`src/rtl/noc_link_arbiter_if.sv`:
```
// Requester/link bundle for the NoC output-port arbiter.
// slave = arbiter side, master = requesters plus downstream credit source.
interface noc_link_arbiter_if #(
    parameter int unsigned N_REQ      = 4,
    parameter int unsigned CREDIT_MAX = 4
);
    localparam int unsigned CW = $clog2(CREDIT_MAX + 1);

    logic [N_REQ-1:0]    req;
    logic [N_REQ-1:0]    req_last;
    logic [16*N_REQ-1:0] req_data;
    logic [N_REQ-1:0]    gnt;
    logic                enable;
    logic [15:0]         data;
    logic                credit;
    logic [CW-1:0]       credit_cnt;
    logic                credit_err;

    modport master (
        output req, req_last, req_data, credit,
        input  gnt, enable, data, credit_cnt, credit_err
    );

    modport slave (
        input  req, req_last, req_data, credit,
        output gnt, enable, data, credit_cnt, credit_err
    );
endinterface

```
`src/rtl/noc_link_arbiter.sv`:
```
// Round-robin, packet-atomic arbiter for one credit-flow-controlled 16-bit link.
// A requester that wins keeps the link until its tail flit has been sent.
module noc_link_arbiter #(
    parameter int unsigned N_REQ      = 4,
    parameter int unsigned CREDIT_MAX = 4
) (
    input  logic                 clk,
    input  logic                 rst,
    noc_link_arbiter_if.slave    link
);
    localparam int unsigned CW = $clog2(CREDIT_MAX + 1);
    localparam int unsigned IW = $clog2(N_REQ);

    typedef enum logic {IDLE, LOCKED} state_t;

    state_t         state;
    logic [IW-1:0]  owner;
    logic [IW-1:0]  rr_ptr;
    logic [IW-1:0]  pick;
    logic [IW-1:0]  cand;
    logic           pick_valid;
    logic           can_send;
    logic [N_REQ-1:0] gnt_c;
    logic           xfer;
    logic           xfer_last;
    logic [15:0]    xfer_data;
    logic           enable_reg;
    logic [15:0]    data_reg;
    logic [CW-1:0]  credit_cnt_reg;
    logic           credit_err_reg;

    // Credits come only from the registered count, never from the credit pulse.
    assign can_send = (credit_cnt_reg != '0);

    // Round-robin search starting just after the last packet winner.
    always_comb begin
        pick       = '0;
        pick_valid = 1'b0;
        cand       = '0;
        for (int unsigned k = 1; k <= N_REQ; k++) begin
            cand = IW'((32'(rr_ptr) + k) % N_REQ);
            if (!pick_valid && link.req[cand]) begin
                pick       = cand;
                pick_valid = 1'b1;
            end
        end
    end

    // Grant: arbitrate in IDLE, follow the owner only while LOCKED.
    always_comb begin
        gnt_c = '0;
        if (!rst && can_send) begin
            if (state == IDLE) begin
                if (pick_valid) gnt_c[pick] = 1'b1;
            end else begin
                gnt_c[owner] = link.req[owner];
            end
        end
    end

    // Transfer decode and payload select from the one-hot grant.
    always_comb begin
        xfer      = |(gnt_c & link.req);
        xfer_last = |(gnt_c & link.req_last);
        xfer_data = '0;
        for (int i = 0; i < N_REQ; i++) begin
            if (gnt_c[i]) xfer_data = xfer_data | link.req_data[16*i +: 16];
        end
    end

    // Packet FSM, round-robin pointer, output register and credit accounting.
    always_ff @(posedge clk or posedge rst) begin
        if (rst) begin
            state          <= IDLE;
            owner          <= '0;
            rr_ptr         <= IW'(N_REQ - 1);
            enable_reg     <= 1'b0;
            data_reg       <= 16'h0;
            credit_cnt_reg <= CW'(CREDIT_MAX);
            credit_err_reg <= 1'b0;
        end else begin
            enable_reg <= xfer;
            if (xfer) data_reg <= xfer_data;

            case (state)
                IDLE: begin
                    if (xfer) begin
                        rr_ptr <= pick;
                        if (!xfer_last) begin
                            owner <= pick;
                            state <= LOCKED;
                        end
                    end
                end
                LOCKED: begin
                    if (xfer && xfer_last) state <= IDLE;
                end
                default: state <= IDLE;
            endcase

            if (xfer && !link.credit) begin
                credit_cnt_reg <= credit_cnt_reg - CW'(1);
            end else if (!xfer && link.credit) begin
                if (credit_cnt_reg == CW'(CREDIT_MAX)) credit_err_reg <= 1'b1;
                else                                    credit_cnt_reg <= credit_cnt_reg + CW'(1);
            end
        end
    end

    assign link.gnt        = gnt_c;
    assign link.enable     = enable_reg;
    assign link.data       = data_reg;
    assign link.credit_cnt = credit_cnt_reg;
    assign link.credit_err = credit_err_reg;
endmodule

```
`src/flat_wrapper.sv`:
```
// flat-port wrapper written by rule: the top's interface ports become plain ports
module noc_link_arbiter_flat 
#(
    parameter int unsigned N_REQ      = 4,
    parameter int unsigned CREDIT_MAX = 4
)
  (clk, rst, link_req, link_req_last, link_req_data, link_credit, link_gnt, link_enable, link_data, link_credit_cnt, link_credit_err);
  noc_link_arbiter_if #(.N_REQ(N_REQ), .CREDIT_MAX(CREDIT_MAX)) link_i ();
  input  logic clk;
  input  logic rst;
  input wire logic [$bits(link_i.req)-1:0] link_req;
  input wire logic [$bits(link_i.req_last)-1:0] link_req_last;
  input wire logic [$bits(link_i.req_data)-1:0] link_req_data;
  input wire logic [$bits(link_i.credit)-1:0] link_credit;
  output wire logic [$bits(link_i.gnt)-1:0] link_gnt;
  output wire logic [$bits(link_i.enable)-1:0] link_enable;
  output wire logic [$bits(link_i.data)-1:0] link_data;
  output wire logic [$bits(link_i.credit_cnt)-1:0] link_credit_cnt;
  output wire logic [$bits(link_i.credit_err)-1:0] link_credit_err;
  assign link_i.req = link_req;
  assign link_i.req_last = link_req_last;
  assign link_i.req_data = link_req_data;
  assign link_i.credit = link_credit;
  assign link_gnt = link_i.gnt;
  assign link_enable = link_i.enable;
  assign link_data = link_i.data;
  assign link_credit_cnt = link_i.credit_cnt;
  assign link_credit_err = link_i.credit_err;
  noc_link_arbiter #(.N_REQ(N_REQ), .CREDIT_MAX(CREDIT_MAX)) u_core (.clk(clk), .rst(rst), .link(link_i));
endmodule
```
`config.mk`:
```
export PLATFORM = ihp-sg13g2
export DESIGN_NAME = noc_link_arbiter_flat
export DESIGN_NICKNAME = d
export VERILOG_FILES = /design/src/rtl/noc_link_arbiter_if.sv /design/src/rtl/noc_link_arbiter.sv /design/src/flat_wrapper.sv
export SDC_FILE = /design/constraint.sdc
export NUM_CORES = 1
export LEC_CHECK = 0
export ABC_AREA = 1
export BUFFER_PORTS_ARGS = -buffer_cell sg13g2_buf_2
export CORE_ASPECT_RATIO = 1.25
export CORE_MARGIN = 20
export CORE_UTILIZATION = 49
export CTS_BUF_LIST = sg13g2_buf_4 sg13g2_buf_8
export CTS_CLUSTER_DIAMETER = 150
export CTS_CLUSTER_SIZE = 8
export DETAILED_ROUTE_END_ITERATION = 6
export GPL_TIMING_DRIVEN = 0
export PLACE_DENSITY = 0.83
export SLEW_MARGIN = 20
export SYNTH_ARGS = -nofsm -noshare
export SYNTH_HDL_FRONTEND = slang
export SYNTH_SLANG_ARGS = --single-unit
```
`constraint.sdc`:
```
create_clock -name clk -period 2.15 [get_ports clk]
set_clock_uncertainty 0.15 [all_clocks]
set_input_delay 0.1075 -clock clk [delete_from_list [all_inputs] [get_ports clk]]
set_output_delay 0.1075 -clock clk [all_outputs]
set_load 0.02 [all_outputs]
```
Yosys cells after proc, flatten, opt, wreduce, memory -nomap -nowiden
Cells that the tools add are included.

Word-level logic and storage cells: 91. Register bits after elaboration: 26. Input bits: 75.

Muxes and demuxes: 36. $add $sub $neg: 6. Reduce and logical (&&, ||, !) cells: 23. Equality and inequality tests: 2. $lt $le $gt $ge: 8. Bitwise logic cells: 9.

Operator list (count): $mux 16 (4); $or 16x16->16 (3); $lt 2x3->1 const B (6); $mux 1 (14); $and 4x4->4 (3); $mux 4 (3); $bmux 1 s2 (5); $logic_and 1x1->1 (9); $mux 3 (3); $mux 2 (4); $reduce_or 4->1 (2); $logic_not 1->1 (6); $reduce_and 3->1 (2); $add 2x1->2 const B (2); $add 2x2->2 const B (2); $demux 1 s2 (2); $ge 2x1->1 const B (2); $reduce_and 2->1 (2); $add 3x1->3 const B (1); $eq 3x3->1 const B (1); $not 1->1 (3); $reduce_bool 3->1 (1); $sub 3x1->3 const B (1); $ne 2x1->1 const B (1); other kinds (2) (2).

Longest topological paths before layout
Gate-level depths: netlist (run 1).

Depth in word-level cells: 27. Depth in mapped cells: 20.

Worst setup path after synthesis (run 1)
No wires, ideal clock.

Kind: flip-flop to flip-flop. Start: reg u_core.rr_ptr[0]. End: reg u_core.credit_cnt_reg[2], in the netlist u_core.link.credit_cnt[2]. Required time: 1877 ps. Clock period less this slack: 1641 ps. Path slack: 509 ps. Setup time: 123 ps. Arrival: 1368 ps. Cell stages (with the launch flop): 21. Path buffers: 2. Path through: dfrbpq_1 > buf_8 > inv_8 > nand2_2 > nand2_2 > nor2_2 > nand2_1 > nand2_1 > nand2_2 > a21oi_2 > inv_2 > nand2_2 > nand2_2 > nand2_2 > nand2_2 > nor2_2 > buf_8 > nand3_1 > nand2_2 > nand2_2 > xnor2_1.

Longest elaborated chain between the ends: 26.

RTL lines: from (decl) (RTL line noc_link_arbiter.sv:18) `logic [IW-1:0] rr_ptr;`; from (signal assigned) (RTL line noc_link_arbiter.sv:76) `rr_ptr <= IW'(N_REQ - 1);`; from (signal assigned) (RTL line noc_link_arbiter.sv:88) `rr_ptr <= pick;`; $add 2x1->2 (RTL line noc_link_arbiter.sv:41) `cand = IW'((32'(rr_ptr) + k) % N_REQ);`; $bmux 1 s2 (RTL line noc_link_arbiter.sv:42) `if (!pick_valid && link.req[cand]) begin`; $mux 1 (not written as such) (RTL line noc_link_arbiter.sv:42); $mux 1 (RTL line noc_link_arbiter.sv:42); $logic_not 1->1 (RTL line noc_link_arbiter.sv:42); $logic_and 1x1->1 (RTL line noc_link_arbiter.sv:42); $mux 1 (RTL line noc_link_arbiter.sv:42); $logic_not 1->1 (RTL line noc_link_arbiter.sv:42); [10 not listed]; $mux 4 * (RTL line noc_link_arbiter.sv:53) `if (state == IDLE) begin`; $mux 4 * (RTL line noc_link_arbiter.sv:52) `if (!rst && can_send) begin`; $and 4x4->4 * (RTL line noc_link_arbiter.sv:63) `xfer = |(gnt_c & link.req);`; $reduce_or 4->1 * (RTL line noc_link_arbiter.sv:63); $logic_not 1->1 (RTL line noc_link_arbiter.sv:103) `end else if (!xfer && link.credit) begin`; $logic_and 1x1->1 (RTL line noc_link_arbiter.sv:103); $reduce_bool 2->1 (no line); $reduce_and 2->1 (no line); to (signal assigned) (RTL line noc_link_arbiter.sv:79) `credit_cnt_reg <= CW'(CREDIT_MAX);`; to (signal assigned) (RTL line noc_link_arbiter.sv:102) `credit_cnt_reg <= credit_cnt_reg - CW'(1);`; to (signal assigned) (RTL line noc_link_arbiter.sv:105) `else credit_cnt_reg <= credit_cnt_reg + CW'(1);`; to (decl) (RTL line noc_link_arbiter.sv:29) `logic [CW-1:0] credit_cnt_reg;`.

Every way passes the cells marked *; elsewhere a longest branch is shown, timed or not. The select of a mux whose other input is x is not followed. A chain may end at the register's enable or synchronous reset.

Worst setup path after layout (run 1)
Start: reg u_core.rr_ptr[0]. End: reg u_core.data_reg[11], in the netlist u_core.link.data[11].

Longest elaborated chain between the ends: 27.

RTL lines: $add 2x1->2 (RTL line noc_link_arbiter.sv:41); $bmux 1 s2 (RTL line noc_link_arbiter.sv:42); $mux 1 (not written as such) (RTL line noc_link_arbiter.sv:42); $mux 1 (RTL line noc_link_arbiter.sv:42); $logic_not 1->1 (RTL line noc_link_arbiter.sv:42); $logic_and 1x1->1 (RTL line noc_link_arbiter.sv:42); $mux 1 (RTL line noc_link_arbiter.sv:42); $logic_not 1->1 (RTL line noc_link_arbiter.sv:42); [11 not listed]; $mux 4 * (RTL line noc_link_arbiter.sv:52); $mux 16 (RTL line noc_link_arbiter.sv:67) `if (gnt_c[i]) xfer_data = xfer_data | link.req_data[16*i +: 16];`; $or 16x16->16 (RTL line noc_link_arbiter.sv:67); $mux 16 (RTL line noc_link_arbiter.sv:67); $or 16x16->16 (RTL line noc_link_arbiter.sv:67); $mux 16 (RTL line noc_link_arbiter.sv:67); $or 16x16->16 (RTL line noc_link_arbiter.sv:67); $mux 16 (RTL line noc_link_arbiter.sv:67); to (signal assigned) (RTL line noc_link_arbiter.sv:83) `if (xfer) data_reg <= xfer_data;`; to (decl) (RTL line noc_link_arbiter.sv:28) `logic [15:0] data_reg;`.

Marked as above.

==> results of run 1 <==
==> per-layer routing <==
layer	routed length, um	share of wire, %	up-vias	track usage, %
Metal2	6420	40	1447	31.7
Metal5	116	0.73	-	0
Metal4	2710	17	22	2.84
Metal3	6660	42	386	20.5
Metal1	-	-	1225	-
==> where the power goes <==
group	total [uW]	internal (uW)	switching, uW
Combinational	2120	852	1270
Sequential	1160	1020	142
Clock	212	89.4	122
==> through the flow <==
step	power, uW	cells	util, %	worst slack [ns]
after floorplan	2180	248	-	0.509
after global placement	2590	347	65.6	0.361
after detailed placement	2680	361	67.3	-0.244
after CTS	2980	433	85.6	0.0172
after global routing	3620	440	88.2	-0.147
final	3490	440	88.2	-0.0456
==> cell usage in the layout, fill, tap and decap left out, drive strengths merged <==
| master | count |
|---|---|
| nor2 | 17 |
| inv | 24 |
| nor2b | 4 |
| a22oi | 18 |
| nand3 | 5 |
| nand2b | 2 |
| a21oi | 11 |
| o21ai | 5 |
| nand4 | 17 |
| dlygate4sd3 | 65 |
| xnor2 | 3 |
| dfrbpq | 26 |
| nand2 | 105 |
| nor3 | 3 |
| xor2 | 2 |
| buf | 133 |
==> cell families after synthesis <==
logic type	synth area share, %
AOI/OAI and AO/OA	11.0
xor gates and xnor gates	2.24
DFF	39.3
and+or+nand+nor	40.1
buffers and inverters	7.28
==> worst min-delay path: cells and delay by family <==
family | cells | cell delay [ns]
buf+inv | 2 | 0.10
simple gates | 2 | 0.10
compound gates | 2 | 0.08
==> area by class of cell <==
cell class	instances	area (um2)
repair buffers	185	2170
multi-input cells	192	1780
flip-flops and latches	26	1270
fillers	157	744
inverters	22	140
plain buffers	8	116
clock buffers	5	72.6
clock inverters	2	10.9
==> timing repair <==
item	in CTS	in global routing
hold endpoints to repair	17	0
pin swaps	0	10
cloned	0	0
hold buffers	65	0
setup buffers	0	7
setup endpoints to repair	22	25
resized for setup	5	25
==> how the worst min path moves through the flow <==
stage                      startpoint                      to  cells after the start  slack (ns)
6_report             link_req_last[1]            u_core.state                      6        0.08
5_1_grt              link_req_last[1]            u_core.state                      6        0.08
3_3_place_gp   u_core.link.credit_err  u_core.link.credit_err                      1        0.12
4_1_cts              link_req_last[3]            u_core.state                      6        0.02
2_1_floorplan             link_credit  u_core.link.credit_err                      2        0.07
3_5_place_dp   u_core.link.credit_err  u_core.link.credit_err                      1        0.13
==> out/metrics.json, run 1 <==
{
  "timing": {
    "max_freq_ghz": 0.455,
    "timing.slew.headroom_pct": 88.1,
    "period_needed_ns": 2.20,
    "setup_ws_ns": -0.0456,
    "timing.hold.ws_ns": 0.0847,
    "drv_fanout": 0,
    "rsz_0062_raised_after_global_routing": "true",
    "tightest_slew_ns": 0.299,
    "setup_violations": 3,
    "timing_max_transition_violations_final": 0,
    "tns_ns": -0.0813,
    "report.final.hold_viol_count": 0,
    "final_min_period_over_clock_period_pct": 102
  },
  "setup_path": {
    "r2r_end": "u_core.link.data[11]",
    "crit_type": "reg2reg",
    "startpoint": "u_core.rr_ptr[0]",
    "most_repeated_library_cell_on_the_critical_path": "sg13g2_nand2_2",
    "critPathBufInv": 6,
    "critical_path.reg2reg.startpoint": "u_core.rr_ptr[0]",
    "critPathMaxStageDelay_ns": 0.39,
    "top_fanout_value_on_the_critical_path": 8,
    "critPathCaptureType": "flop",
    "setup.worst_path.start_class": "flop",
    "crit_path_cell_trace": "buf_8 > buf_8 > inv_8 > nand2_1 > nand2_2 > nor2_2 > nand2_2 > nand2_1 > nand2_2 > a21oi_2 > nand2_2 > a21oi_2 > buf_4 > buf_1 > a22oi_1 > dlygate4sd3_1 > nand4_1",
    "crit_end": "u_core.link.data[11]",
    "worst_r2r_path_depth": 17,
    "path_depth": 17,
    "critical_path.top_delay_family": "buffers and inverters",
    "worst-r2r-setup-slack_ns": -0.05,
    "crit_arrival_ns": 2.13,
    "timing.critical_path.slowest_stage_cell": "sg13g2_dlygate4sd3_1",
    "worstPathRequired_ns": 2.08
  },
  "die": {
    "chipWidth_um": 113,
    "dieArea_mm2": 0.0148,
    "vertical_die_dimension_um": 131,
    "num_tap_cells": 0,
    "core-area_mm2": 0.00630,
    "design.portCount": 100,
    "std_cell_rows": 23,
    "initial_core_util_pct": 51.4
  },
  "synth": {
    "synth_fp_nets": 323,
    "synthDominantAreaCellType": "sg13g2_dfrbpq_1",
    "yosys-top-cells-count": "sg13g2_nand2_1 (88), sg13g2_dfrbpq_1 (26), sg13g2_inv_1 (20), sg13g2_a22oi_1 (18)",
    "synth_most_common_cell": "sg13g2_nand2_1",
    "yosysTopAreaCellShare_pct": 39.3,
    "ys_seq_elements": 26,
    "post_synthesis_instance_total": 248,
    "synth-main-ff-cell": "sg13g2_dfrbpq_1",
    "leading_post_synthesis_cells_by_cell_area": "sg13g2_dfrbpq_1 (39%), sg13g2_nand2_1 (20%), sg13g2_a22oi_1 (6.0%), sg13g2_nand2_2 (5.7%), sg13g2_nand4_1 (5.7%)",
    "yosysSeqAreaShare_pct": 39.3,
    "syn-cell-area_mm2": 0.00324,
    "postSynthAreaPerCell_um2": 13.1,
    "yosys_warnings": 1,
    "synth.lib_cells_used.distinct": 25
  },
  "placed_design": {
    "place.gp.congestion": 0.633,
    "io_buffers": 99,
    "placed_area_mm2": 0.00424,
    "detailedPlacementHpwl_mm": 7.71
  },
  "clocking": {
    "cts-htree-levels": 2,
    "cts.clk_slew.worst_paths_ns": 0.06,
    "worst_skew_pair.late_latency_ns": 0.20,
    "clk_path_buf_depth": 2,
    "clock_tree_from_tritoncts": "done",
    "clock_root_buffer": "sg13g2_buf_4",
    "cts_num_sinks": 26,
    "cts_buffers": 5
  },
  "power_and_ir_drop": {
    "peakVddDrop_uv": 6350,
    "pwr_density_cell_mw_per_mm2": 629,
    "leakage_uw": 0.118
  },
  "finish": {
    "insertedDiodeCount": 0,
    "drive_gt1_share_pct": 37.3,
    "finish.net_count": 515,
    "post-route-cell-area_mm2": 0.00556,
    "largest_register_ff_count": 16,
    "area_delta_synth_final_pct": 71.6
  },
  "detailed_routing": {
    "detail_route.iter0.violations": 428,
    "detail_route.first_pass.iterations": 5,
    "routed_via_count": 3080,
    "detail_route.wl_per_cell_um": 36.1,
    "route.final.wire_length_mm": 15.9,
    "drc": 0,
    "drt-vias-per-instance": 7.00,
    "postRouteAntennaNets": 0
  },
  "global_route": {
    "antenna_found_initial": 0,
    "grt_pass1_vias": 2864,
    "grt_max_degree": 9,
    "global_route.overflow_total": 0,
    "grt_util_all_layers_pct": 13.4,
    "global_route_wire_length_before_repair_mm": 21.0
  },
  "run_status": {
    "status": "complete, but fails checks",
    "violations_in_the_final_reports": "negative setup slack"
  },
  "hold_path": {
    "worst_hold_path_class": "in2reg"
  },
  "run": {
    "timing.max_cap.violations": 0
  }
}
Power figures use the tool's default switching activity.
==> inputs of run 2 (changes only) <==
--- a/config.mk
+++ b/config.mk
@@ -15,8 +15,7 @@
 export CTS_CLUSTER_SIZE = 8
 export DETAILED_ROUTE_END_ITERATION = 6
 export GPL_TIMING_DRIVEN = 0
-export PLACE_DENSITY = 0.83
-export SLEW_MARGIN = 20
+export PLACE_DENSITY_LB_ADDON = 0.05
 export SYNTH_ARGS = -nofsm -noshare
 export SYNTH_HDL_FRONTEND = slang
 export SYNTH_SLANG_ARGS = --single-unit
==> out/metrics.json, run 2 (synthesis gave the netlist of run 1 again) <==
{
  "detailed_routing": {
    "routed_via_count": 2858,
    "detail_route.wl_per_cell_um": 33.2,
    "drt-vias-per-instance": 6.57,
    "metal2_length_mm": 6.79,
    "postRouteAntennaNets": 0,
    "route.metal4.wl_mm": 2.05,
    "wl_metal3_mm": 5.55,
    "detail_route.iter0.violations": 338,
    "drc": 0,
    "route.final.wire_length_mm": 14.4,
    "detail_route.first_pass.iterations": 5
  },
  "clocking": {
    "cts.clk_slew.worst_paths_ns": 0.05,
    "cts_num_sinks": 26,
    "cts-htree-levels": 2,
    "clock_root_buffer": "sg13g2_buf_4",
    "cts_buffers": 5,
    "worst_skew_pair.late_latency_ns": 0.20,
    "clock_tree_from_tritoncts": "done",
    "clk_path_buf_depth": 2
  },
  "finish": {
    "multi_input_comb_area_mm2": 0.00177,
    "mostFrequentLayoutCell": "sg13g2_buf_2",
    "area.sequential_mm2": 0.00127,
    "area_delta_synth_final_pct": 71.3,
    "largest_register_ff_count": 16,
    "post-route-cell-area_mm2": 0.00555,
    "drive_gt1_share_pct": 36.3,
    "finish.net_count": 510,
    "fill_cells": 159,
    "final_cell_mix": "sg13g2_buf_2 (102), sg13g2_nand2_1 (83), sg13g2_dlygate4sd3_1 (63)",
    "insertedDiodeCount": 0
  },
  "die": {
    "dieArea_mm2": 0.0148,
    "num_tap_cells": 0,
    "chipWidth_um": 113,
    "design.portCount": 100,
    "core-area_mm2": 0.00630,
    "std_cell_rows": 23,
    "initial_core_util_pct": 51.4,
    "vertical_die_dimension_um": 131
  },
  "setup_path": {
    "worstPathRequired_ns": 2.08,
    "crit_arrival_ns": 2.04,
    "critPathCaptureType": "flop",
    "top_fanout_value_on_the_critical_path": 8,
    "setup.worst_path.start_class": "flop",
    "crit_type": "reg2reg"
  },
  "timing": {
    "final_min_period_over_clock_period_pct": 98.0,
    "max_freq_ghz": 0.475,
    "period_needed_ns": 2.11,
    "drv_fanout": 0,
    "setup_violations": 0,
    "tightest_slew_ns": 0.342,
    "report.final.hold_viol_count": 0,
    "timing_max_transition_violations_final": 0,
    "tns_ns": 0,
    "timing.slew.headroom_pct": 86.3
  },
  "power_and_ir_drop": {
    "peakVddDrop_uv": 7530,
    "leakage_uw": 0.120,
    "pwr_density_cell_mw_per_mm2": 617
  },
  "placed_design": {
    "placed_area_mm2": 0.00424,
    "place.gp.congestion": 0.609,
    "detailedPlacementHpwl_mm": 7.43,
    "io_buffers": 99
  },
  "global_route": {
    "global_route.overflow_total": 0,
    "grt_pass1_vias": 2691,
    "antenna_found_initial": 0,
    "grt_max_degree": 9,
    "global_route_wire_length_before_repair_mm": 20.5,
    "grt_util_all_layers_pct": 13.1
  },
  "hold_path": {
    "worst_hold_path_class": "in2reg"
  },
  "run": {
    "timing.max_cap.violations": 0
  },
  "run_status": {
    "status": "finished, final reports clean"
  }
}
run 2: worst paths after layout:
| check | start | end | slack, ns | cells after the start |
|---|---|---|---|---|
| setup / recovery | u_core.rr_ptr[0] | u_core.link.data[4] | 0.04 | 17 |
| hold / removal | link_req_data[22] | u_core.link.data[6] | 0.03 | 3 |
| setup reg to reg | u_core.rr_ptr[0] | u_core.link.data[4] | 0.04 | 17 |
| hold reg to reg | u_core.link.credit_err | u_core.link.credit_err | 0.13 | 1 |
| max in group asynchronous | rst | u_core.link.credit_cnt[0] | 1.33 | 4 |
| min in group asynchronous | rst | u_core.owner[1] | 0.18 | 3 |
run 2: layout make-up:
cell class / count / area share [%]
Timing Repair Buffer: 180 / 39.0
Multi-Input combinational cell: 192 / 31.9
Sequential cell: 26 / 23.0
Inverter: 22 / 2.42
Buffer: 8 / 2.26
Clock buffer: 5 / 1.31
Clock inverter: 2 / 0.196
run 2: power by group:
| group | internal, uW | switching [uW] |
|---|---|---|
| Combinational | 885 | 1190 |
| Clock | 89.1 | 112 |
| Sequential | 1020 | 127 |
run 2: metrics by stage:
| step | hold WS [ns] | setup WS (ns) | instances | power, uW | util [%] |
|---|---|---|---|---|---|
| after floorplan | 0.0680 | 0.509 | 248 | 2180 | - |
| after global placement | 0.122 | 0.341 | 347 | 2600 | 65.6 |
| after detailed placement | 0.124 | -0.232 | 361 | 2670 | 67.3 |
| after CTS | 0.00973 | 0.0163 | 433 | 2990 | 85.7 |
| after global routing | 0.0218 | -0.0292 | 435 | 3570 | 88.1 |
| final | 0.0263 | 0.0435 | 435 | 3420 | 88.1 |
run 2: per-layer routing:
metal   vias up  part of all wire (%)  global-route usage, %
Metal2     1348                    47                   33.9
Metal3      284                    38                   17.3
Metal1     1217                     -                      -
Metal5        -                  0.28                      0
Metal4        9                    14                   3.61
run 2: what timing repair did:
action	in CTS	in global routing
setup endpoints to repair	25	25
pin swaps	0	9
hold buffers	65	0
resized for setup	6	24
hold endpoints to repair	17	0
setup buffers	0	4
gates cloned	0	0
run 2: worst max-delay path: stages (launching register included):
cell	delay [ns]
sg13g2_dfrbpq_1	0.19
sg13g2_buf_8	0.08
sg13g2_buf_16	0.07
sg13g2_inv_8	0.03
sg13g2_nand2_1	0.04
sg13g2_nand2_2	0.07
sg13g2_nor2_2	0.09
sg13g2_nand2_1	0.07
sg13g2_nand2_1	0.05
sg13g2_nand2_2	0.06
sg13g2_a21oi_2	0.12
sg13g2_nand2_1	0.09
sg13g2_a21oi_2	0.11
sg13g2_buf_8	0.11
sg13g2_buf_4	0.12
sg13g2_a22oi_1	0.08
sg13g2_dlygate4sd3_1	0.40
sg13g2_nand4_1	0.05
==> inputs of run 3 (changes only) <==
--- a/config.mk
+++ b/config.mk
@@ -16,6 +16,7 @@
 export DETAILED_ROUTE_END_ITERATION = 6
 export GPL_TIMING_DRIVEN = 0
 export PLACE_DENSITY_LB_ADDON = 0.05
+export REMOVE_ABC_BUFFERS = 1
 export SYNTH_ARGS = -nofsm -noshare
 export SYNTH_HDL_FRONTEND = slang
 export SYNTH_SLANG_ARGS = --single-unit
==> constraint.sdc (replaced) <==
create_clock -name clk -period 2.15 [get_ports clk]
set_clock_uncertainty 0.15 [all_clocks]
set_input_delay 0.1075 -clock clk [delete_from_list [all_inputs] [get_ports clk]]
set_output_delay 0.1075 -clock clk [all_outputs]
set_load 0.005 [all_outputs]
==> out/metrics.json, run 3 (synthesis gave the netlist of run 1 again) <==
{
  "run_status": {
    "status": "finished, final reports clean"
  },
  "setup_path": {
    "crit_end": "link_gnt[3]",
    "crit_arrival_ns": 1.75,
    "crit_path_cell_trace": "buf_8 > inv_8 > nand2_2 > nand2_2 > nor2_1 > nor2_2 > nand2_1 > nor2b_2 > nor2_2 > nor2_2 > nand2_2 > a21oi_2 > buf_1 > buf_1 > buf_2",
    "critPathMaxStageDelay_ns": 0.22,
    "critPathCaptureType": "primary output",
    "startpoint": "u_core.rr_ptr[0]",
    "worst-r2r-setup-slack_ns": 0.16,
    "top_fanout_value_on_the_critical_path": 8,
    "critPathBufInv": 5,
    "path_depth": 15,
    "worstPathRequired_ns": 1.89,
    "critical_path.top_delay_family": "buffers and inverters",
    "critical_path.reg2reg.startpoint": "u_core.rr_ptr[0]",
    "setup.worst_path.start_class": "flop",
    "worst_r2r_path_depth": 18,
    "r2r_end": "u_core.link.credit_cnt[2]",
    "timing.critical_path.slowest_stage_cell": "sg13g2_buf_1",
    "crit_type": "reg2out"
  },
  "finish": {
    "insertedDiodeCount": 0,
    "mostFrequentLayoutCell": "sg13g2_buf_2",
    "finish.net_count": 508,
    "final_cell_mix": "sg13g2_buf_2 (100), sg13g2_nand2_1 (86), sg13g2_dlygate4sd3_1 (65)",
    "fill_cells": 182,
    "drive_gt1_share_pct": 33.9,
    "area_delta_synth_final_pct": 67.1,
    "multi_input_comb_area_mm2": 0.00175,
    "largest_register_ff_count": 16,
    "area.sequential_mm2": 0.00128
  },
  "placed_design": {
    "io_buffers": 99,
    "detailedPlacementHpwl_mm": 7.38,
    "place.gp.congestion": 0.588
  },
  "timing": {
    "period_needed_ns": 2.01,
    "setup_violations": 0,
    "timing_max_transition_violations_final": 0,
    "drv_fanout": 0,
    "report.final.hold_viol_count": 0,
    "final_min_period_over_clock_period_pct": 93.3,
    "max_freq_ghz": 0.499,
    "timing.hold.ws_ns": 0.0706,
    "tightest_slew_ns": 0.253,
    "timing.slew.headroom_pct": 89.9,
    "rsz_0062_raised_after_global_routing": "false"
  },
  "power_and_ir_drop": {
    "share_clk_of_total_power_pct": 6.6,
    "power.sequential.fraction_pct": 38.1,
    "sw_frac_of_total_pct": 39.9,
    "cellInternalPower_uw": 1810,
    "power_frac_comb_pct": 55.3,
    "p_total_uw": 3020,
    "leakage_uw": 0.121,
    "power_switching_uw": 1200,
    "pwr_density_cell_mw_per_mm2": 558,
    "peakVddDrop_uv": 3240
  },
  "global_route": {
    "grt_max_degree": 9,
    "antenna_found_initial": 0,
    "grt_pass1_vias": 2705,
    "global_route_wire_length_before_repair_mm": 19.9,
    "grt_util_all_layers_pct": 12.5,
    "global_route.overflow_total": 0
  },
  "die": {
    "vertical_die_dimension_um": 131,
    "dieArea_mm2": 0.0148,
    "initial_core_util_pct": 51.4,
    "std_cell_rows": 23,
    "chipWidth_um": 113,
    "num_tap_cells": 0,
    "design.portCount": 100,
    "core-area_mm2": 0.00630
  },
  "clocking": {
    "cts_num_sinks": 26,
    "clock_tree_from_tritoncts": "done",
    "worst_skew_pair.late_latency_ns": 0.20,
    "cts.clk_slew.worst_paths_ns": 0.05,
    "clock_root_buffer": "sg13g2_buf_4",
    "cts_buffers": 5,
    "clk_path_buf_depth": 2,
    "cts-htree-levels": 2
  },
  "detailed_routing": {
    "route.final.wire_length_mm": 13.1,
    "drc": 0,
    "postRouteAntennaNets": 0,
    "detail_route.wl_per_cell_um": 30.3,
    "detail_route.first_pass.iterations": 5,
    "detail_route.iter0.violations": 293,
    "routed_via_count": 2761,
    "drt-vias-per-instance": 6.38
  },
  "hold_path": {
    "worst_hold_path_class": "in2reg"
  },
  "run": {
    "timing.max_cap.violations": 0
  }
}
[run 3: cell types whose count changed in the layout (fill, tap and decap cells not counted)]
cell and change:
sg13g2_buf_4 -1, sg13g2_dlygate4sd3_1 +2, sg13g2_buf_8 -5, sg13g2_nor2_2 -1
sg13g2_nor2_1 +1, sg13g2_nand2_1 +3, sg13g2_buf_1 +5, sg13g2_buf_2 -2
sg13g2_dfrbpq_2 +2, sg13g2_buf_16 -1, sg13g2_dfrbpq_1 -2, sg13g2_nand2_2 -3
[run 3: timing repair]
| action | in CTS | in global routing |
|---|---|---|
| endpoints found under the hold margin | 17 | 0 |
| pin swaps | 1 | 2 |
| hold buffers | 65 | 0 |
| resized for setup | 8 | 8 |
| endpoints found under the setup margin | 21 | 7 |
| setup buffers | 2 | 2 |
[run 3: worst min-delay path by stage]
stage,startpoint,end,slack [ns],depth (start not counted)
CTS,link_req_last[3],u_core.state,0.03,6
floorplan,link_credit,u_core.link.credit_err,0.07,2
detailed placement,u_core.link.credit_err,u_core.link.credit_err,0.13,1
global placement,u_core.link.credit_err,u_core.link.credit_err,0.12,1
global route,link_req_last[1],u_core.state,0.07,6
finish,link_req_last[1],u_core.state,0.07,6
[run 3: layout make-up]
type                    instances  area share (%)
inverters                      22            2.48
repair buffers                186            39.9
flip-flops and latches         26            23.6
clock inverters                 2           0.201
multi-input cells             192            32.4
clock buffers                   5            1.34
[run 3: power groups by stage]
stage / clock network, uW / registers (uW) / logic, uW
3_5_place_dp: 0 / 1130 / 1350
4_1_cts: 199 / 1120 / 1480
6_report: 201 / 1150 / 1670
5_1_grt: 216 / 1160 / 1800
2_1_floorplan: 0 / 1130 / 842
3_3_place_gp: 0 / 1140 / 1250
[run 3: per-layer routing]
metal   track usage, %  routed length, um  share of wire, %  up-vias
Metal5               0                  0                 0        -
Metal4            3.19               1920                15        0
Metal3            16.9               5110                39      244
Metal2            32.2               6100                46     1312
Metal1               -                  -                 -     1205
[run 3: stage by stage]
step,utilization [%],setup slack [ns],cell area [um2],setup TNS (ns),cells
final,85.9,0.144,5410,0,433
after CTS,85.0,0.0642,5350,0,431
after floorplan,-,0.0226,3140,0,240
after global routing,85.9,0.0140,5410,0,433
after global placement,64.0,-0.475,4040,-7.29,339
after detailed placement,66.2,-0.334,4170,-3.27,358
[run 3: worst register-to-register path, stage delays in order (launching register included)]
cell,delay [ns]
sg13g2_dfrbpq_2,0.21
sg13g2_buf_8,0.10
sg13g2_xor2_1,0.15
sg13g2_nand2_2,0.09
sg13g2_nand2_1,0.05
sg13g2_nand2_1,0.06
sg13g2_nand2_2,0.05
sg13g2_a21oi_2,0.08
sg13g2_nand2_1,0.06
sg13g2_a21oi_2,0.08
sg13g2_buf_2,0.11
sg13g2_inv_1,0.03
sg13g2_nand2_1,0.07
sg13g2_nor2_2,0.14
sg13g2_buf_8,0.12
sg13g2_nand3_1,0.08
sg13g2_nand2_2,0.08
sg13g2_nand2_2,0.07
sg13g2_xnor2_1,0.10
